This design was run with a modified .lib file in place of the original IHP SG13G2 PDK's. Gate delays, capacitances and power were changed (see the excerpt below), so these are not the results of the original IHP SG13G2. The PDK's .lef, .gds and wire RC files are unchanged.

===== config.mk =====
export PLATFORM = ihp-sg13g2
export DESIGN_NAME = video_sync_gen
export DESIGN_NICKNAME = d
export VERILOG_FILES = /design/src/rtl/video_sync_gen.sv
export SDC_FILE = /design/constraint.sdc
export NUM_CORES = 1
export LEC_CHECK = 0
export ABC_AREA = 1
export BUFFER_PORTS_ARGS = -buffer_cell sg13g2_buf_2
export CAP_MARGIN = 20
export CORE_MARGIN = 24
export CORE_UTILIZATION = 58
export CTS_BUF_LIST = sg13g2_buf_4
export CTS_CLUSTER_SIZE = 8
export DETAILED_ROUTE_END_ITERATION = 8
export LIB_FILES = /design/modified/sg13g2_stdcell_typ_1p20V_25C.lib
export PLACE_DENSITY = 0.86
export SKIP_LAST_GASP = 1
export SYNTH_ARGS = -nofsm -noshare
export SYNTH_HDL_FRONTEND = slang
export SYNTH_SLANG_ARGS = --single-unit

===== constraint.sdc =====
create_clock -name clk4mhz -period 2.1 [get_ports clk4mhz]
set_input_delay 0 -clock clk4mhz [delete_from_list [all_inputs] [get_ports clk4mhz]]
set_output_delay 0 -clock clk4mhz [all_outputs]
set_load 0.01 [all_outputs]

===== src/rtl/video_sync_gen.sv =====
// rtl/video_sync_gen.sv - composite sync, burst gate and synthetic target generator
module video_sync_gen #(
  parameter int unsigned LINE_CLKS    = 254,
  parameter int unsigned HSYNC_CLKS   = 19,
  parameter int unsigned BURST_START  = 21,
  parameter int unsigned BURST_CLKS   = 10,
  parameter int unsigned FIELD0_LINES = 263,
  parameter int unsigned FIELD1_LINES = 262,
  parameter int unsigned VSYNC_LINES  = 9,
  parameter int unsigned TGT_W        = 4,
  parameter int unsigned TGT_H        = 4
) (
  input  logic       clk4mhz,
  input  logic       reset,
  input  logic       tgt_en,
  input  logic [8:0] tgt_line,
  input  logic [8:0] tgt_col,
  output logic       csync,
  output logic       vsync,
  output logic       field,
  output logic       burst,
  output logic       target,
  output logic       line_start,
  output logic       field_start
);

  localparam logic [7:0] HLAST  = 8'(LINE_CLKS - 1);
  localparam logic [8:0] VLAST0 = 9'(FIELD0_LINES - 1);
  localparam logic [8:0] VLAST1 = 9'(FIELD1_LINES - 1);
  localparam logic [9:0] HS_10  = 10'(HSYNC_CLKS);
  localparam logic [9:0] BS_10  = 10'(BURST_START);
  localparam logic [9:0] BE_10  = 10'(BURST_START + BURST_CLKS);
  localparam logic [9:0] VS_10  = 10'(VSYNC_LINES);
  localparam logic [9:0] TW_10  = 10'(TGT_W);
  localparam logic [9:0] TH_10  = 10'(TGT_H);

  // Timing state
  logic [7:0] hcnt_q, hcnt_d;
  logic [8:0] vcnt_q, vcnt_d;
  logic       field_q, field_d;

  // Target box, frozen for the duration of a field
  logic       sh_en_q;
  logic [8:0] sh_line_q;
  logic [8:0] sh_col_q;

  // Registered outputs
  logic csync_q, vsync_q, field_out_q, burst_q, target_q, line_start_q, field_start_q;

  // Decodes of the current state
  logic       h_wrap, v_wrap, at_origin;
  logic       csync_d, vsync_d, burst_d, target_d, line_start_d, field_start_d;
  logic       line_hit, col_hit;
  logic [9:0] hcnt_w, vcnt_w, acol, aline, line_lo, col_lo;

  // Next counter state: advance hcnt, step vcnt at line end, flip field at field end
  always_comb begin
    h_wrap = (hcnt_q == HLAST);
    v_wrap = field_q ? (vcnt_q == VLAST1) : (vcnt_q == VLAST0);
    hcnt_d = h_wrap ? 8'd0 : hcnt_q + 8'd1;
    vcnt_d = vcnt_q;
    field_d = field_q;
    if (h_wrap) begin
      if (v_wrap) begin
        vcnt_d  = 9'd0;
        field_d = ~field_q;
      end else begin
        vcnt_d = vcnt_q + 9'd1;
      end
    end
  end

  // Output decodes of the current counter state, widened to 10 bits so box edges clip
  always_comb begin
    hcnt_w        = {2'b00, hcnt_q};
    vcnt_w        = {1'b0, vcnt_q};
    acol          = hcnt_w - HS_10;
    aline         = vcnt_w - VS_10;
    line_lo       = {1'b0, sh_line_q};
    col_lo        = {1'b0, sh_col_q};
    at_origin     = (hcnt_q == 8'd0) && (vcnt_q == 9'd0);
    csync_d       = (hcnt_w < HS_10);
    vsync_d       = (vcnt_w < VS_10);
    burst_d       = !vsync_d && (hcnt_w >= BS_10) && (hcnt_w < BE_10);
    line_hit      = (aline >= line_lo) && (aline < line_lo + TH_10);
    col_hit       = (acol >= col_lo) && (acol < col_lo + TW_10);
    target_d      = sh_en_q && !csync_d && !vsync_d && line_hit && col_hit;
    line_start_d  = (hcnt_q == 8'd0);
    field_start_d = at_origin;
  end

  // Counters, field-start shadow load of the target box, and registered outputs
  always_ff @(posedge clk4mhz) begin
    if (reset) begin
      hcnt_q        <= '0;
      vcnt_q        <= '0;
      field_q       <= 1'b0;
      sh_en_q       <= 1'b0;
      sh_line_q     <= '0;
      sh_col_q      <= '0;
      csync_q       <= 1'b0;
      vsync_q       <= 1'b0;
      field_out_q   <= 1'b0;
      burst_q       <= 1'b0;
      target_q      <= 1'b0;
      line_start_q  <= 1'b0;
      field_start_q <= 1'b0;
    end else begin
      hcnt_q  <= hcnt_d;
      vcnt_q  <= vcnt_d;
      field_q <= field_d;
      if (at_origin) begin
        sh_en_q   <= tgt_en;
        sh_line_q <= tgt_line;
        sh_col_q  <= tgt_col;
      end
      csync_q       <= csync_d;
      vsync_q       <= vsync_d;
      field_out_q   <= field_q;
      burst_q       <= burst_d;
      target_q      <= target_d;
      line_start_q  <= line_start_d;
      field_start_q <= field_start_d;
    end
  end

  assign csync       = csync_q;
  assign vsync       = vsync_q;
  assign field       = field_out_q;
  assign burst       = burst_q;
  assign target      = target_q;
  assign line_start  = line_start_q;
  assign field_start = field_start_q;

endmodule


===== ihp-sg13g2_excerpts/config.mk =====
# Excerpt of ihp-sg13g2/config.mk
# The design's config.mk overrides what is set with ?=.
export DONT_USE_CELLS += \
sg13g2_lgcp_1 \
sg13g2_sighold \
sg13g2_slgcp_1 \
sg13g2_dfrbp_2
export CORE_MARGIN ?= 17.5
export PLACE_DENSITY ?= 0.65
export MIN_ROUTING_LAYER    ?= Metal2
export MAX_ROUTING_LAYER    ?= Metal5

===== ihp-sg13g2_excerpts/tech.lef =====
# Excerpt of ihp-sg13g2/lef/sg13g2_tech.lef
LAYER Metal2
  TYPE ROUTING ;
  DIRECTION VERTICAL ;
  PITCH 0.48 ;
  WIDTH 0.20 ;
END Metal2
LAYER Metal3
  TYPE ROUTING ;
  DIRECTION HORIZONTAL ;
  PITCH 0.42 ;
  WIDTH 0.20 ;
END Metal3
LAYER Metal4
  TYPE ROUTING ;
  DIRECTION VERTICAL ;
  PITCH 0.48 ;
  WIDTH 0.20 ;
END Metal4
LAYER Metal5
  TYPE ROUTING ;
  DIRECTION HORIZONTAL ;
  PITCH 0.42 ;
  WIDTH 0.20 ;
END Metal5
# Excerpt of ihp-sg13g2/lef/sg13g2_stdcell.lef
SITE CoreSite
  CLASS CORE ;
  SIZE 0.48 BY 3.78 ;
END CoreSite

===== ihp-sg13g2_excerpts/setRC.tcl =====
# Excerpt of ihp-sg13g2/setRC.tcl
# kohm/um and pF/um, for estimates until the routed wires are extracted.
set_layer_rc -layer Metal2 -resistance 2.53519E-03 -capacitance 1.69121E-04
set_layer_rc -layer Metal3 -resistance 1.54329E-03 -capacitance 1.82832E-04
set_layer_rc -layer Metal4 -resistance 6.31424E-04 -capacitance 1.66454E-04
set_layer_rc -layer Metal5 -resistance 6.84051E-04 -capacitance 8.57431E-05
set_wire_rc -signal -resistance 2.07259E-03 -capacitance 1.73072E-04
set_wire_rc -clock -resistance 2.48603E-03 -capacitance 1.44812E-04

===== ihp-sg13g2_excerpts/modified/cells.lib =====
/* modified .lib: these are not the original PDK's values */
/* Excerpt of the modified library that the flow read. It holds, for a selection of cell families,
   the type with the most total area after synthesis of the first run. It also covers part of the
   worst setup path after synthesis of the first run. Delay tables are given for some arcs of that
   path, cut to the rows and columns near its slews and loads. Where several tables fit an arc's
   edges, the slowest sets its delay; tables that set no delay on this path are left out. The other
   tables are samples, cut to their first index points. Other cells, attributes and tables are
   omitted. */
/* /design/modified/sg13g2_stdcell_typ_1p20V_25C.lib (modified) */
library (sg13g2_stdcell_typ_1p20V_25C) {
  delay_model : table_lookup;
  capacitive_load_unit (1,pf);
  leakage_power_unit : "1pW";
  time_unit : "1ns";
  voltage_unit : "1V";
  nom_voltage : 1.2;
  power_lut_template (POWER_7x7ds1) {
    variable_1 : input_transition_time;
    variable_2 : total_output_net_capacitance;
  }
  lu_table_template (TIMING_DELAY_7x7ds1) {
    variable_1 : input_net_transition;
    variable_2 : total_output_net_capacitance;
  }
  power_lut_template (passive_POWER_7x1ds1) {
    variable_1 : input_transition_time;
  }
  cell (sg13g2_a21oi_1) {
    area : 9.072;
    cell_leakage_power : 108.753;
    pin (Y) {
      direction : "output";
      function : "!((A1*A2)+B1)";
      timing () {
        related_pin : "B1";
        timing_sense : negative_unate;
        timing_type : combinational;
        when : "(A1 * !A2)";
        cell_fall (TIMING_DELAY_7x7ds1) {
          index_1 ("0.0186, 0.0966");
          index_2 ("0.001, 0.0234");
          values ( \
            "0.0276038, 0.0921978", \
            "0.0546201, 0.149449" \
          );
        }
      }
    }
    pin (A1) {
      direction : "input";
      capacitance : 0.00310434;
    }
    pin (A2) {
      direction : "input";
      capacitance : 0.00314097;
    }
    pin (B1) {
      direction : "input";
      capacitance : 0.00296464;
    }
  }
  cell (sg13g2_and3_1) {
    area : 12.7008;
    cell_leakage_power : 115.863;
    pin (X) {
      direction : "output";
      function : "(A*B*C)";
      timing () {
        related_pin : "A";
        timing_sense : positive_unate;
        timing_type : combinational;
        cell_rise (TIMING_DELAY_7x7ds1) {
          index_1 ("0.0186, 0.0966, 0.174");
          index_2 ("0.001, 0.0234, 0.039");
          values ( \
            "0.133053, 0.244952, 0.310017", \
            "0.180116, 0.292771, 0.358262", \
            "0.214377, 0.329303, 0.394827" \
          );
        }
      }
    }
    pin (A) {
      direction : "input";
      capacitance : 0.00248501;
    }
    pin (B) {
      direction : "input";
      capacitance : 0.00246412;
    }
    pin (C) {
      direction : "input";
      capacitance : 0.00247203;
    }
  }
  cell (sg13g2_buf_1) {
    area : 7.2576;
    cell_leakage_power : 60.6744;
    pin (X) {
      direction : "output";
      function : "A";
    }
    pin (A) {
      direction : "input";
      capacitance : 0.00242183;
    }
  }
  cell (sg13g2_buf_4) {
    area : 14.5152;
    pin (X) {
      direction : "output";
      function : "A";
      timing () {
        related_pin : "A";
        timing_sense : positive_unate;
        timing_type : combinational;
        cell_fall (TIMING_DELAY_7x7ds1) {
          index_1 ("0.0186, 0.0966, 0.174");
          index_2 ("0.001, 0.0936");
          values ( \
            "0.0761824, 0.154508", \
            "0.121811, 0.201367", \
            "0.15192, 0.234022" \
          );
        }
      }
    }
    pin (A) {
      direction : "input";
      capacitance : 0.0039613;
    }
  }
  cell (sg13g2_dfrbpq_1) {
    area : 48.9888;
    cell_leakage_power : 398.202;
    pin (Q) {
      direction : "output";
      function : "IQ";
      timing () {
        related_pin : "CLK";
        timing_sense : non_unate;
        timing_type : rising_edge;
        cell_rise (TIMING_DELAY_7x7ds1) {
          index_1 ("0.0186, 0.0966");
          index_2 ("0.0234, 0.039");
          values ( \
            "0.265867, 0.317846", \
            "0.311642, 0.363761" \
          );
        }
      }
    }
    pin (CLK) {
      direction : "input";
      capacitance : 0.00285277;
      internal_power () {
        rise_power (passive_POWER_7x1ds1) {
          index_1 ("0.0186, 0.0966");
          values ( \
            "0.0209889, 0.0202549" \
          );
        }
      }
    }
    pin (D) {
      direction : "input";
      capacitance : 0.00146221;
    }
    pin (RESET_B) {
      direction : "input";
      capacitance : 0.00523926;
    }
    ff (IQ,IQN) {
      clear : "RESET_B'";
      clocked_on : "CLK";
      next_state : "D";
    }
  }
  cell (sg13g2_inv_1) {
    area : 5.4432;
    cell_leakage_power : 39.692;
    pin (Y) {
      direction : "output";
      function : "!(A)";
    }
    pin (A) {
      direction : "input";
      capacitance : 0.00289612;
    }
  }
  cell (sg13g2_inv_2) {
    area : 7.2576;
    pin (Y) {
      direction : "output";
      function : "!(A)";
      timing () {
        related_pin : "A";
        timing_sense : negative_unate;
        timing_type : combinational;
        cell_rise (TIMING_DELAY_7x7ds1) {
          index_1 ("0.0186, 0.0966");
          index_2 ("0.001, 0.0468");
          values ( \
            "0.0218158, 0.102849", \
            "0.0410695, 0.154594" \
          );
        }
      }
    }
    pin (A) {
      direction : "input";
      capacitance : 0.00573163;
    }
  }
  cell (sg13g2_nand2_1) {
    area : 7.2576;
    cell_leakage_power : 47.9349;
    pin (Y) {
      direction : "output";
      function : "!(A*B)";
    }
    pin (A) {
      direction : "input";
      capacitance : 0.00303023;
    }
    pin (B) {
      direction : "input";
      capacitance : 0.00312703;
    }
  }
  cell (sg13g2_nand4_1) {
    area : 10.8864;
    pin (Y) {
      direction : "output";
      function : "!(A*B*C*D)";
      timing () {
        related_pin : "A";
        timing_sense : negative_unate;
        timing_type : combinational;
        cell_fall (TIMING_DELAY_7x7ds1) {
          index_1 ("0.0966, 0.174, 0.3294");
          index_2 ("0.001, 0.0234");
          values ( \
            "0.12326, 0.398861", \
            "0.15052, 0.448063", \
            "0.189536, 0.53698" \
          );
        }
      }
    }
    pin (A) {
      direction : "input";
      capacitance : 0.00301458;
    }
    pin (B) {
      direction : "input";
      capacitance : 0.00316086;
    }
    pin (C) {
      direction : "input";
      capacitance : 0.00318052;
    }
    pin (D) {
      direction : "input";
      capacitance : 0.00314931;
    }
  }
  cell (sg13g2_nor2_1) {
    area : 7.2576;
    cell_leakage_power : 64.6803;
    pin (Y) {
      direction : "output";
      function : "!(A+B)";
    }
    pin (A) {
      direction : "input";
      capacitance : 0.00331434;
    }
    pin (B) {
      direction : "input";
      capacitance : 0.00318178;
    }
  }
  cell (sg13g2_nor2_2) {
    area : 10.8864;
    pin (Y) {
      direction : "output";
      function : "!(A+B)";
      timing () {
        related_pin : "B";
        timing_sense : negative_unate;
        timing_type : combinational;
        cell_rise (TIMING_DELAY_7x7ds1) {
          index_1 ("0.0186, 0.0966");
          index_2 ("0.001, 0.0234");
          values ( \
            "0.0459701, 0.146989", \
            "0.0763457, 0.197198" \
          );
        }
      }
    }
    pin (A) {
      direction : "input";
      capacitance : 0.00632562;
    }
    pin (B) {
      direction : "input";
      capacitance : 0.00610871;
    }
  }
  cell (sg13g2_o21ai_1) {
    area : 9.072;
    cell_leakage_power : 88.648;
    pin (Y) {
      direction : "output";
      function : "!((A1+A2)*B1)";
      timing () {
        related_pin : "A2";
        timing_sense : negative_unate;
        timing_type : combinational;
        cell_rise (TIMING_DELAY_7x7ds1) {
          index_1 ("0.0966, 0.174");
          index_2 ("0.001, 0.0234");
          values ( \
            "0.0782287, 0.224273", \
            "0.0966024, 0.255248" \
          );
        }
      }
      internal_power () {
        related_pin : "B1";
        rise_power (POWER_7x7ds1) {
          index_1 ("0.0186, 0.0966, 0.174");
          index_2 ("0.001, 0.0234");
          values ( \
            "0.00265826, 0.00346437", \
            "0.00241752, 0.00309389", \
            "0.00265026, 0.00286683" \
          );
        }
      }
    }
    pin (A1) {
      direction : "input";
      capacitance : 0.00313554;
    }
    pin (A2) {
      direction : "input";
      capacitance : 0.00310676;
    }
    pin (B1) {
      direction : "input";
      capacitance : 0.00298496;
    }
  }
  cell (sg13g2_or4_1) {
    area : 14.5152;
    cell_leakage_power : 90.5996;
    pin (X) {
      direction : "output";
      function : "(A+B+C+D)";
      timing () {
        related_pin : "A";
        timing_sense : positive_unate;
        timing_type : combinational;
        cell_rise (TIMING_DELAY_7x7ds1) {
          index_1 ("0.0186, 0.0966");
          index_2 ("0.001, 0.0234, 0.039");
          values ( \
            "0.082411, 0.167373, 0.221279", \
            "0.134969, 0.219744, 0.273668" \
          );
        }
      }
    }
    pin (A) {
      direction : "input";
      capacitance : 0.00323481;
    }
    pin (B) {
      direction : "input";
      capacitance : 0.00312144;
    }
    pin (C) {
      direction : "input";
      capacitance : 0.00308049;
    }
    pin (D) {
      direction : "input";
      capacitance : 0.00297786;
    }
  }
  cell (sg13g2_tiehi) {
    area : 7.2576;
    cell_leakage_power : 45.8722;
    pin (L_HI) {
      direction : "output";
      function : "1";
    }
  }
  cell (sg13g2_xnor2_1) {
    area : 14.5152;
    cell_leakage_power : 175.29;
    pin (Y) {
      direction : "output";
      function : "!(A^B)";
      timing () {
        related_pin : "A";
        timing_sense : non_unate;
        timing_type : combinational;
        cell_rise (TIMING_DELAY_7x7ds1) {
          index_1 ("0.0186, 0.0966");
          index_2 ("0.001, 0.0234, 0.039");
          values ( \
            "0.070171, 0.240475, 0.356488", \
            "0.1057, 0.281972, 0.398454" \
          );
        }
      }
      internal_power () {
        related_pin : "B";
        rise_power (POWER_7x7ds1) {
          index_1 ("0.0186, 0.0966");
          index_2 ("0.001, 0.0234, 0.039");
          values ( \
            "0.0120911, 0.0120408, 0.0117665", \
            "0.0115786, 0.0118182, 0.01176" \
          );
        }
      }
    }
    pin (A) {
      direction : "input";
      capacitance : 0.00517205;
    }
    pin (B) {
      direction : "input";
      capacitance : 0.00468125;
    }
  }
}

The following results are with the modified .lib, not the original.
-- After elaboration in Yosys (flattened, before gate mapping)
Cells that the tools add are included.
Widths: inputs -> output; s select.
- bits in registers: 44
- output and inout bits: 7
- word-level logic and storage cells: 48
- input bits: 21
- add/subtract/negate cells: 6
- $lt $le $gt $ge: 8
- reduce and logical (&&, ||, !) cells: 15
- equal/unequal tests: 3
- bitwise operators: 1
- mux-type cells: 2
- operators with widths (cell ; number):
    $add 9x3->10 const B ; 2
    $ge 10x9->1 ; 2
    $lt 10x10->1 ; 2
    $eq 9x9->1 const B ; 2
    $lt 8x5->1 const B ; 2
    $sub 9x4->10 const B ; 1
    $add 9x1->9 const B ; 1
    $logic_and 1x1->1 ; 9
    $logic_not 9->1 ; 1
    $lt 9x4->1 const B ; 1
    $mux 9 ; 1
    $sub 8x5->9 const B ; 1
    $add 8x1->8 const B ; 1
    $eq 8x8->1 const B ; 1
    $ge 8x5->1 const B ; 1
    $logic_not 8->1 ; 1
    $logic_not 1->1 ; 2
    $reduce_and 2->1 ; 1
    $reduce_or 2->1 ; 1
    $mux 1 ; 1
    $not 1->1 ; 1

-- Logic depth before layout (Yosys ltp)
Gate-level depths: netlist of the first run.
- depth in word-level cells: 6
- depth in mapped cells: 14
- mapped depth without buffers: 13

-- Least setup slack after synthesis of the first run
Ideal clock, no wire load.
- path type: reg2reg
- start point: register hcnt_q[4]
- end point: register vcnt_q[4]
- library setup time: 0.157 ns
- slack: 0.449 ns
- buffers on the path: 1
- cell stages (with the launch flop): 11
- required time: 1.943 ns
- clock period less this slack: 1.651 ns
- data arrival time: 1.494 ns
- cell sequence: dfrbpq_1 -> nand2_2 -> nor4_2 -> nand4_1 -> buf_4 -> nor2_2 -> nand2_2 -> inv_2 -> nand3_1 -> o21ai_1 -> a21oi_1
- cells in the longest elaborated chain, start to end: 1
- ends and longest elaborated chain (what ; RTL line ; text):
    start, declared ; 38 ; logic [7:0] hcnt_q, hcnt_d;
    start signal, assigned ; 109 ; hcnt_q <= hcnt_d;
    $eq 8x8->1 ; 58 ; h_wrap = (hcnt_q == HLAST);
    end signal, assigned ; 110 ; vcnt_q <= vcnt_d;
    end, declared ; 39 ; logic [8:0] vcnt_q, vcnt_d;
No other way between the ends.
A chain may end at the register's enable or synchronous reset.

-- Worst setup path in the final report of the first run
- start point: register vcnt_q[1]
- end point: register target_q (netlist: target)
- cells in the longest elaborated chain, start to end: 5
- ends and longest elaborated chain (what ; RTL line ; text):
    $sub 9x4->10 / $lt 9x4->1 (equally long branches) ; 78, 83 ;
    $ge 10x9->1 (tied with other cells) ; 85 ; line_hit = (aline >= line_lo) && (aline < line_lo + TH_10);
    $logic_and 1x1->1, on equally long branches ; 85, 87 ;
    $logic_and 1x1->1 * (2 in series) ; 87 ; target_d = sh_en_q && !csync_d && !vsync_d && line_hit && col_hit;
    end signal, assigned ; 121 ; target_q <= target_d;
    end, declared ; 48 ; logic csync_q, vsync_q, field_out_q, burst_q, target_q, line_start_q, field_start_q;
Every way passes the cells marked *; elsewhere a longest branch is shown, timed or not.

-- Cells and area after synthesis of the first run, for the excerpt's cell types
- cells by type (library cell ; number ; total area (um2)):
    dfrbpq_1 ; 44 ; 2155.5
    o21ai_1 ; 66 ; 598.8
    xnor2_1 ; 24 ; 348.4
    inv_1 ; 62 ; 337.5
    a21oi_1 ; 31 ; 281.2
    nand2_1 ; 38 ; 275.8
    nor2_1 ; 30 ; 217.7
    buf_1 ; 6 ; 43.5
    inv_2 ; 6 ; 43.5
    nor2_2 ; 4 ; 43.5
    nand4_1 ; 2 ; 21.8
    buf_4 ; 1 ; 14.5
    or4_1 ; 1 ; 14.5
    and3_1 ; 1 ; 12.7
    tiehi ; 1 ; 7.3
    other types (14) ; 60 ; 604.1
    total ; 377 ; 5020.4

-- Slew, load and delay along the worst setup path after synthesis of the first run
Ideal clock, no wire load.
- path type: reg2reg
- launch clock arrival: 0.0000 ns
- arc by arc (library cell ; pins ; edges ; slew at the input (ns) ; load (pF) ; arc delay (ns)):
    dfrbpq_1 ; CLK->Q ; rise->rise ; 0.0000 ; 0.0298 ; 0.2762
    nand2_2 ; B->Y ; rise->fall ; 0.1544 ; 0.0092 ; 0.1330
    nor4_2 ; D->Y ; fall->rise ; 0.0803 ; 0.0064 ; 0.1687
    nand4_1 ; A->Y ; rise->fall ; 0.1783 ; 0.0038 ; 0.1889
    buf_4 ; A->X ; fall->fall ; 0.1536 ; 0.0358 ; 0.1746
    nor2_2 ; B->Y ; fall->rise ; 0.0562 ; 0.0092 ; 0.1011
    nand2_2 ; A->Y ; rise->fall ; 0.0914 ; 0.0088 ; 0.1000
    inv_2 ; A->Y ; fall->rise ; 0.0753 ; 0.0063 ; 0.0479
    nand3_1 ; A->Y ; rise->fall ; 0.0378 ; 0.0090 ; 0.1479
    o21ai_1 ; A2->Y ; fall->rise ; 0.1535 ; 0.0030 ; 0.1059
    a21oi_1 ; B1->Y ; rise->fall ; 0.0779 ; 0.0015 ; 0.0500
- data arrival time: 1.4942 ns
- required time: 1.9433 ns
- slack: 0.4491 ns

The following results are with the modified .lib, not the original.
==> results.json, run 1 <==
{
  "status": "finished clean",
  "max_freq_ghz": 0.500,
  "rsz0062_at_grt": "yes",
  "cp.arrival_ns": 2.13,
  "power_density_nw_per_um2": 485,
  "die_w_um": 141,
  "io_pins": 28,
  "place_hpwl_um": 7440,
  "synthCells": 377,
  "viasPerCell": 5.53,
  "crit_fanout": 6,
  "path_clk_slew_ns": 0.06,
  "drv_slew": 0,
  "gp_congestion": 0.491,
  "num_antenna_cells": 0,
  "cts_tree": "built",
  "max_cap_viol_count": 0,
  "areaGrowthSynthToFinish_pct": 22.8,
  "drt-initial-drc-count": 208,
  "end_kind": "flop",
  "syn_area_per_cell_um2": 13.3,
  "yosys_warnings": 1,
  "dr_wl_metal3_um": 3990,
  "clk_path_buf_depth": 2,
  "numCtsBuffers": 9,
  "placed_area_um2": 5610,
  "hold_path.class": "input pin to flop",
  "synthFlopType": "dfrbpq_1",
  "maxUsedRoutingLayer": "Metal4",
  "synth_most_common_cell": "o21ai_1",
  "ys_seq_area_share_pct": 42.9,
  "power.internal_mw": 2.63,
  "crit_required_ns": 2.23,
  "yosys-top-cells-area": "dfrbpq_1 43%, o21ai_1 12%, xnor2_1 6.9%",
  "grt_pass1_vias": 2682,
  "p_leak_nw": 115,
  "comb_power_share_pct": 9.4,
  "cts_sinks": 44,
  "htreeDepth": 3,
  "grt.total_usage_pct": 6.99,
  "cp_common_cell": "o21ai_1",
  "start_util_pct": 62.3,
  "drt-metal2-wl_um": 5170,
  "core_area_um2": 8050,
  "netlist_area_um2": 5020,
  "grt-ovfl-total": 0,
  "clock_power_share_pct": 14.1,
  "ys_ff_latch": 44,
  "rows": 23,
  "clock_skew_ns": 0.00468,
  "setup_viol": 0,
  "tns_ns": 0,
  "grt_max_degree": 9,
  "via_count": 2715,
  "yosys.area.top_type": "dfrbpq_1",
  "routedWlPerCell_um": 20.0,
  "drcViolationCount": 0,
  "metal4_length_um": 645,
  "max-vdd-ir-drop_v": 0.00626,
  "switching_power_uw": 361,
  "synthDominantCellAreaShare_pct": 42.9,
  "netSwitchingFraction_pct": 12.1,
  "fp.dieH_um": 141,
  "drv_fanout": 0,
  "synth_common_cells": "66 x o21ai_1, 62 x inv_1, 44 x dfrbpq_1, 38 x nand2_1, 31 x a21oi_1",
  "seqPwrFrac_pct": 76.5,
  "wl_um": 9800,
  "critPathLaunchType": "flop",
  "dieArea_um2": 19900,
  "first_pass_iters": 4,
  "slowest_stage": "o21ai_1",
  "post-route-period-util_pct": 95.2,
  "slew_headroom_pct": 86.5,
  "cts-root-buf": "buf_4",
  "insertion_delay_ns": 0.30,
  "tightestPinTransition_ns": 0.339,
  "critical-path-max-stage-delay_ns": 0.27,
  "postRouteAntennaNets": 0,
  "critPathKind": "flop to flop",
  "finalHoldViolations": 0,
  "io_buffers": 27,
  "final_area_um2": 6170,
  "grt_pass1_wl_um": 15900,
  "tap_cells": 0,
  "worstPathCellList": "inv_2 -> nand2_1 -> o21ai_1 -> nand2_2 -> xnor2_1 -> nand2_1 -> o21ai_1 -> a21oi_1 -> o21ai_1 -> nand3_1 -> nor2_1",
  "antenna_found_initial": 0,
  "final_nets": 510,
  "min_period_ns": 2.00,
  "synth_cell_type_count": 29,
  "drive_above_1_share_pct": 14.1,
  "power_mw": 2.99
}
[flip-flops by register name (all words and copies together), names as in the netlist]
| register | count |
|---|---|
| burst | 1 |
| csync | 1 |
| field | 1 |
| field_q | 1 |
| field_start | 1 |
| hcnt_q | 8 |
| line_start | 1 |
| sh_col_q | 9 |
| sh_en_q | 1 |
| sh_line_q | 9 |
| target | 1 |
| vcnt_q | 9 |
| vsync | 1 |
[metrics by stage]
step                      hold slack, ns  cells  setup slack [ns]  utilization (%)
after floorplan                    0.138    420             0.449                -
after global placement             0.204    451            0.0658             69.7
after detailed placement           0.210    451            0.0155             69.7
after CTS                          0.338    486            0.0712             75.8
after global routing               0.364    491           -0.0125             76.5
final                              0.363    491             0.101             76.5
[cell type report]
type,count,area [um2]
Sequential cell,44,2160
Fill cell,362,1890
Multi-Input combinational cell,254,2400
Timing Repair Buffer,67,733
Tie cell,44,319
Clock buffer,9,131
Inverter,69,394
Clock inverter,4,21.8
[layer usage]
metal	up-vias	GRT usage, %
Metal5	-	0
Metal3	104	10.4
Metal1	1438	-
Metal2	1173	18.5
Metal4	0	0.0234
[power groups by stage]
| stage | combinational (mW) | sequential [mW] | clock (mW) |
|---|---|---|---|
| after CTS | 0.276 | 2.29 | 0.428 |
| after floorplan | 0.177 | 2.32 | 0 |
| final | 0.281 | 2.29 | 0.420 |
| after global placement | 0.236 | 2.32 | 0 |
| after detailed placement | 0.245 | 2.32 | 0 |
| after global routing | 0.311 | 2.29 | 0.464 |
[cells by family after synthesis]
family | Yosys count | share of synthesized area, %
AOI/OAI and AO/OA | 101 | 18.5
xor gates and xnor gates | 26 | 7.52
and+or+nand+nor | 127 | 21.6
DFF | 44 | 42.9
buffers and inverters | 78 | 9.32
other | 1 | 0.145
[placed cells by master, fill, tap and decap left out]
| cell | Yosys | final |
|---|---|---|
| o21ai_1 | 66 | 66 |
| inv_1 | 62 | 65 |
| tiehi | 1 | 44 |
| dfrbpq_1 | 44 | 40 |
| nand2_1 | 38 | 35 |
| a21oi_1 | 31 | 31 |
| nor2_1 | 30 | 29 |
| buf_2 | 2 | 28 |
| xnor2_1 | 24 | 24 |
| dlygate4sd3_1 | 0 | 20 |
| nand3_1 | 19 | 19 |
| buf_1 | 6 | 17 |
| nor3_1 | 12 | 12 |
| nand2_2 | 8 | 11 |
| buf_4 | 1 | 11 |
| inv_2 | 6 | 7 |
| nor2_2 | 4 | 5 |
| nand2b_1 | 5 | 5 |
| dfrbpq_2 | 0 | 4 |
| nor2b_1 | 3 | 3 |
| nand4_1 | 2 | 2 |
| xor2_1 | 2 | 2 |
| a21o_1 | 2 | 2 |
| a22oi_1 | 2 | 2 |
| or4_1 | 1 | 1 |
| nor4_2 | 1 | 1 |
| inv_4 | 1 | 1 |
| and3_1 | 1 | 1 |
| nor3_2 | 1 | 1 |
| nor4_1 | 1 | 1 |
| and2_1 | 1 | 1 |
[worst max-delay path, delay by kind of cell, from the launching register on]
kind | cells | cell delay [ns]
xor gates and xnor gates | 1 | 0.25
DFF | 1 | 0.25
AOI/OAI and AO/OA | 4 | 0.52
buffers and inverters | 1 | 0.08
and+or+nand+nor | 5 | 0.73
[worst paths after layout]
check / from / end / slack, ns / cells after the start
setup / recovery: vcnt_q[1]$_SDFFE_PP0P_ / target$_SDFF_PP0_ / 0.10 / 11
hold / removal: reset / field_q$_SDFFE_PP0P_ / 0.36 / 3
setup reg to reg: vcnt_q[1]$_SDFFE_PP0P_ / target$_SDFF_PP0_ / 0.10 / 11
hold reg to reg: sh_col_q[8]$_SDFFE_PP0P_ / sh_col_q[8]$_SDFFE_PP0P_ / 0.38 / 2
[timing repair]
action,CTS,global route
setup endpoints to repair,1,3
hold buffers,20,0
resized for setup,0,10
cloned,0,0
pin swaps,1,5
setup buffers,2,5
hold endpoints to repair,21,0
(Power assumes the default switching activity.)
==> run 2, diff against run 1 <==
--- a/config.mk
+++ b/config.mk
@@ -8,13 +8,15 @@
 export ABC_AREA = 1
 export BUFFER_PORTS_ARGS = -buffer_cell sg13g2_buf_2
 export CAP_MARGIN = 20
+export CELL_PAD_IN_SITES_DETAIL_PLACEMENT = 1
+export CELL_PAD_IN_SITES_GLOBAL_PLACEMENT = 1
 export CORE_MARGIN = 24
-export CORE_UTILIZATION = 58
+export CORE_UTILIZATION = 47
 export CTS_BUF_LIST = sg13g2_buf_4
 export CTS_CLUSTER_SIZE = 8
 export DETAILED_ROUTE_END_ITERATION = 8
 export LIB_FILES = /design/modified/sg13g2_stdcell_typ_1p20V_25C.lib
-export PLACE_DENSITY = 0.86
+export PLACE_DENSITY_LB_ADDON = 0.1
 export SKIP_LAST_GASP = 1
 export SYNTH_ARGS = -nofsm -noshare
 export SYNTH_HDL_FRONTEND = slang
The following results are with the modified .lib, not the original.
==> results.json, run 2 (synthesis results as in run 1) <==
{
  "drt-initial-drc-count": 166,
  "critPathKind": "flop to flop",
  "status": "finished clean",
  "antenna_found_initial": 0,
  "start_util_pct": 49.5,
  "areaGrowthSynthToFinish_pct": 22.2,
  "post-route-period-util_pct": 92.3,
  "grt_pass1_vias": 2880,
  "setup_viol": 0,
  "top_regs": "sh_col_q: 9 flops, sh_line_q: 9 flops, vcnt_q: 9 flops",
  "final_area_um2": 6130,
  "path_clk_slew_ns": 0.06,
  "io_pins": 28,
  "switching_power_uw": 381,
  "rsz0062_at_grt": "no",
  "seq_area_um2": 2160,
  "tightestPinTransition_ns": 0.354,
  "drt-metal2-wl_um": 5610,
  "grt_pass1_wl_um": 17300,
  "fp.dieH_um": 151,
  "final_cell_mix": "66 x inv_1, 66 x o21ai_1, 44 x dfrbpq_1, 44 x tiehi, 36 x nand2_1",
  "via_count": 2652,
  "place_hpwl_um": 8090,
  "placed_area_um2": 5610,
  "first_pass_iters": 4,
  "max_freq_ghz": 0.516,
  "hold_path.class": "input pin to flop",
  "power_mw": 3.01,
  "clock_power_share_pct": 14.4,
  "cts_tree": "built",
  "postRouteAntennaNets": 0,
  "routedWlPerCell_um": 21.9,
  "drv_slew": 0,
  "netSwitchingFraction_pct": 12.7,
  "cp.arrival_ns": 2.09,
  "multi_input_area_um2": 2400,
  "max-vdd-ir-drop_v": 0.00424,
  "tap_cells": 0,
  "insertion_delay_ns": 0.31,
  "viasPerCell": 5.45,
  "final_nets": 506,
  "gp_congestion": 0.476,
  "whs_path_depth": 4,
  "crit_fanout": 7,
  "reg2regPathDepth": 10,
  "finalHoldViolations": 0,
  "clock_skew_ns": 0.0121,
  "core_area_um2": 10100,
  "fillCellCount": 741,
  "end_kind": "flop",
  "grt-ovfl-total": 0,
  "clk_path_buf_depth": 2,
  "power.internal_mw": 2.63,
  "dr_wl_metal3_um": 4810,
  "slew_headroom_pct": 85.9,
  "htreeDepth": 3,
  "cts_sinks": 44,
  "crit_required_ns": 2.25,
  "min_period_ns": 1.94,
  "cts-root-buf": "buf_4",
  "wl_um": 10700,
  "critPathLaunchType": "flop",
  "seqPwrFrac_pct": 76.1,
  "io_buffers": 27,
  "rows": 26,
  "dieArea_um2": 22900,
  "drive_above_1_share_pct": 12.9,
  "p_leak_nw": 172,
  "num_antenna_cells": 0,
  "max_cap_viol_count": 0,
  "drcViolationCount": 0,
  "metal4_length_um": 230,
  "grt.total_usage_pct": 6.47,
  "grt_max_degree": 9,
  "die_w_um": 151,
  "numCtsBuffers": 9,
  "tns_ns": 0,
  "drv_fanout": 0,
  "power_density_nw_per_um2": 490,
  "comb_power_share_pct": 9.5
}
[run 2: power groups by stage]
stage | Sequential [mW] | Clock [mW] | Combinational, mW
3_5_place_dp | 2.32 | 0 | 0.247
4_1_cts | 2.29 | 0.445 | 0.279
5_1_grt | 2.29 | 0.485 | 0.317
6_report | 2.29 | 0.433 | 0.286
3_3_place_gp | 2.32 | 0 | 0.241
2_1_floorplan | 2.32 | 0 | 0.177
[run 2: final timing paths]
check / startpoint / slack (ns) / endpoint
hold reg to reg: sh_col_q[0]$_SDFFE_PP0P_ / 0.39 / sh_col_q[0]$_SDFFE_PP0P_
setup / recovery: hcnt_q[4]$_SDFF_PP0_ / 0.16 / vcnt_q[4]$_SDFFE_PP0P_
setup reg to reg: hcnt_q[4]$_SDFF_PP0_ / 0.16 / vcnt_q[4]$_SDFFE_PP0P_
hold / removal: tgt_en / 0.37 / sh_en_q$_SDFFE_PP0P_
[run 2: routing by layer]
metal   part of all wire [%]  GRT usage [%]  vias to the layer above
Metal4                   2.2              0                        0
Metal5                     0              0                        -
Metal1                     -              -                     1430
Metal3                    45           10.5                       41
Metal2                    53           15.9                     1181
[run 2: worst max-delay path, cell delays in order, from the launching register on]
cell,delay (ns)
dfrbpq_1,0.33
nand2_2,0.16
nor4_2,0.20
nand4_1,0.20
buf_1,0.20
nor2_2,0.15
nand2_2,0.12
inv_2,0.06
nand3_1,0.18
o21ai_1,0.12
a21oi_1,0.06
[run 2: final cells by class]
class	count	share of cell area, %
repair buffers	63	11.6
flip-flops and latches	44	35.1
inverters	69	6.39
tie cells	44	5.21
multi-input cells	254	39.1
clock buffers	9	2.13
clock inverters	4	0.355
[run 2: through the flow]
step / cells / worst slack, ns / util, % / hold slack [ns]
final: 487 / 0.161 / 60.5 / 0.365
after global routing: 487 / 0.00201 / 60.5 / 0.341
after floorplan: 420 / 0.449 / - / 0.138
after detailed placement: 452 / 0.156 / 55.3 / 0.220
after global placement: 452 / 0.246 / 55.3 / 0.221
after CTS: 485 / 0.100 / 60.0 / 0.359
[run 2: repair_timing]
action	4_1_cts	5_1_grt
setup endpoints to repair	0	2
hold endpoints to repair	23	0
resized for setup	0	3
hold buffers	20	0
setup buffers	0	2
==> run 3, diff against run 2 <==
--- a/config.mk
+++ b/config.mk
@@ -10,6 +10,7 @@
 export CAP_MARGIN = 20
 export CELL_PAD_IN_SITES_DETAIL_PLACEMENT = 1
 export CELL_PAD_IN_SITES_GLOBAL_PLACEMENT = 1
+export CORE_ASPECT_RATIO = 1.75
 export CORE_MARGIN = 24
 export CORE_UTILIZATION = 47
 export CTS_BUF_LIST = sg13g2_buf_4
The following results are with the modified .lib, not the original.
==> results.json, run 3 (synthesis results as in run 1) <==
{
  "viasPerCell": 5.51,
  "use_metal3_pct": 7.20,
  "insertion_delay_ns": 0.30,
  "post-route-period-util_pct": 92.3,
  "wl_um": 11200,
  "hold_path.class": "input pin to flop",
  "clock_power_share_pct": 14.2,
  "drt-initial-drc-count": 185,
  "max-vdd-ir-drop_v": 0.00415,
  "grt.total_usage_pct": 6.96,
  "die_w_um": 126,
  "dr_wl_metal3_um": 3390,
  "place_hpwl_um": 9060,
  "slew_headroom_pct": 88.5,
  "final_cell_mix": "66 x inv_1, 66 x o21ai_1, 44 x tiehi",
  "final_nets": 520,
  "rsz0062_at_grt": "yes",
  "num_antenna_cells": 0,
  "core_area_um2": 10300,
  "p_leak_nw": 172,
  "htreeDepth": 3,
  "power_density_nw_per_um2": 480,
  "drv_slew": 0,
  "postRouteAntennaNets": 0,
  "busiest_layer": "Metal2",
  "drive_above_1_share_pct": 14.4,
  "path_clk_slew_ns": 0.06,
  "gp_congestion": 0.479,
  "tap_cells": 0,
  "metal4_usage_pct": 0.422,
  "crit_fanout": 5,
  "whs_path_depth": 4,
  "cp.arrival_ns": 2.09,
  "areaGrowthSynthToFinish_pct": 24.5,
  "status": "finished clean",
  "fin_ws_ns": 0.161,
  "routedWlPerCell_um": 22.4,
  "cts_sinks": 44,
  "grt-ovfl-total": 0,
  "grt_pass1_wl_um": 17900,
  "setup_viol": 0,
  "clock_skew_ns": 0.00494,
  "fp.dieH_um": 185,
  "drcViolationCount": 0,
  "power_mw": 3.00,
  "end_kind": "flop",
  "clk_path_buf_depth": 2,
  "critical-path-max-stage-delay_ns": 0.26,
  "cp_common_cell": "nand2_2",
  "top_regs": "sh_col_q: 9 flops, sh_line_q: 9 flops, vcnt_q: 9 flops",
  "max_freq_ghz": 0.516,
  "reg2regPathDepth": 10,
  "metal2_usage_pct": 22.1,
  "cts_tree": "built",
  "dpl.cell_count": 455,
  "critPathLaunchType": "flop",
  "critPathKind": "flop to flop",
  "rows": 35,
  "power.internal_mw": 2.63,
  "numCtsBuffers": 9,
  "grt_pass1_vias": 2642,
  "drt-metal2-wl_um": 7190,
  "min_period_ns": 1.94,
  "io_pins": 28,
  "start_util_pct": 48.8,
  "seqPwrFrac_pct": 76.3,
  "grt_max_degree": 9,
  "io_buffers": 27,
  "dieArea_um2": 23300,
  "tightestPinTransition_ns": 0.287,
  "crit_required_ns": 2.25,
  "max_cap_viol_count": 0,
  "comb_power_share_pct": 9.5,
  "place_ws_ns": 0.0976,
  "antenna_found_initial": 0,
  "cts-root-buf": "buf_4",
  "layout.cells.non_filler": 501,
  "worstPathCellList": "nand2_2 -> nor4_2 -> nand4_1 -> buf_2 -> nor2_2 -> nand2_2 -> inv_2 -> nand3_1 -> o21ai_1 -> a21oi_1",
  "switching_power_uw": 376,
  "drv_fanout": 0,
  "finalHoldViolations": 0,
  "netSwitchingFraction_pct": 12.5,
  "via_count": 2761,
  "metal4_length_um": 647,
  "slowest_stage": "nor4_2",
  "first_pass_iters": 4
}
run 3: final cells by class:
type / instances / area, um2
Timing Repair Buffer: 77 / 811
Fill cell: 769 / 4040
Clock inverter: 4 / 21.8
Tie cell: 44 / 319
Inverter: 69 / 392
Clock buffer: 9 / 131
Multi-Input combinational cell: 254 / 2410
Sequential cell: 44 / 2170
run 3: critical path, delay by kind of cell (launching register included):
kind / cells / cell delay (ns)
compound gates: 2 / 0.18
buf+inv: 2 / 0.24
flops: 1 / 0.24
simple gates: 6 / 1.12
run 3: layer usage:
metal	part of all wire, %	vias up
Metal1	-	1459
Metal2	64	1212
Metal3	30	90
Metal4	5.8	0
Metal5	0	-
run 3: path summary, 6_finish.rpt:
path / slack [ns] / startpoint / end
hold / removal: 0.39 / tgt_line[8] / sh_line_q[8]$_SDFFE_PP0P_
hold reg to reg: 0.39 / sh_line_q[0]$_SDFFE_PP0P_ / sh_line_q[0]$_SDFFE_PP0P_
setup reg to reg: 0.16 / hcnt_q[5]$_SDFF_PP0_ / vcnt_q[4]$_SDFFE_PP0P_
setup / recovery: 0.16 / hcnt_q[5]$_SDFF_PP0_ / vcnt_q[4]$_SDFFE_PP0P_
run 3: metrics by stage:
stage	setup TNS [ns]	util, %	instance area [um2]	hold slack, ns
2_1_floorplan	0	-	5330	0.138
3_3_place_gp	0	54.7	5630	0.225
3_5_place_dp	0	54.7	5630	0.236
4_1_cts	0	59.3	6110	0.368
5_1_grt	-0.0799	60.7	6250	0.373
6_report	0	60.7	6250	0.388
run 3: what timing repair did:
action                                  in CTS  in global routing
setup buffers                                0                 13
endpoints found under the hold margin       23                  0
hold buffers                                20                  0
endpoints found under the setup margin       0                  8
resized for setup                            0                 12
run 3: power groups by stage:
stage	clock, mW	combinational [mW]	sequential [mW]
detailed placement	0	0.251	2.32
floorplan	0	0.177	2.32
finish	0.427	0.284	2.29
global placement	0	0.240	2.32
CTS	0.433	0.281	2.29
global route	0.466	0.315	2.29
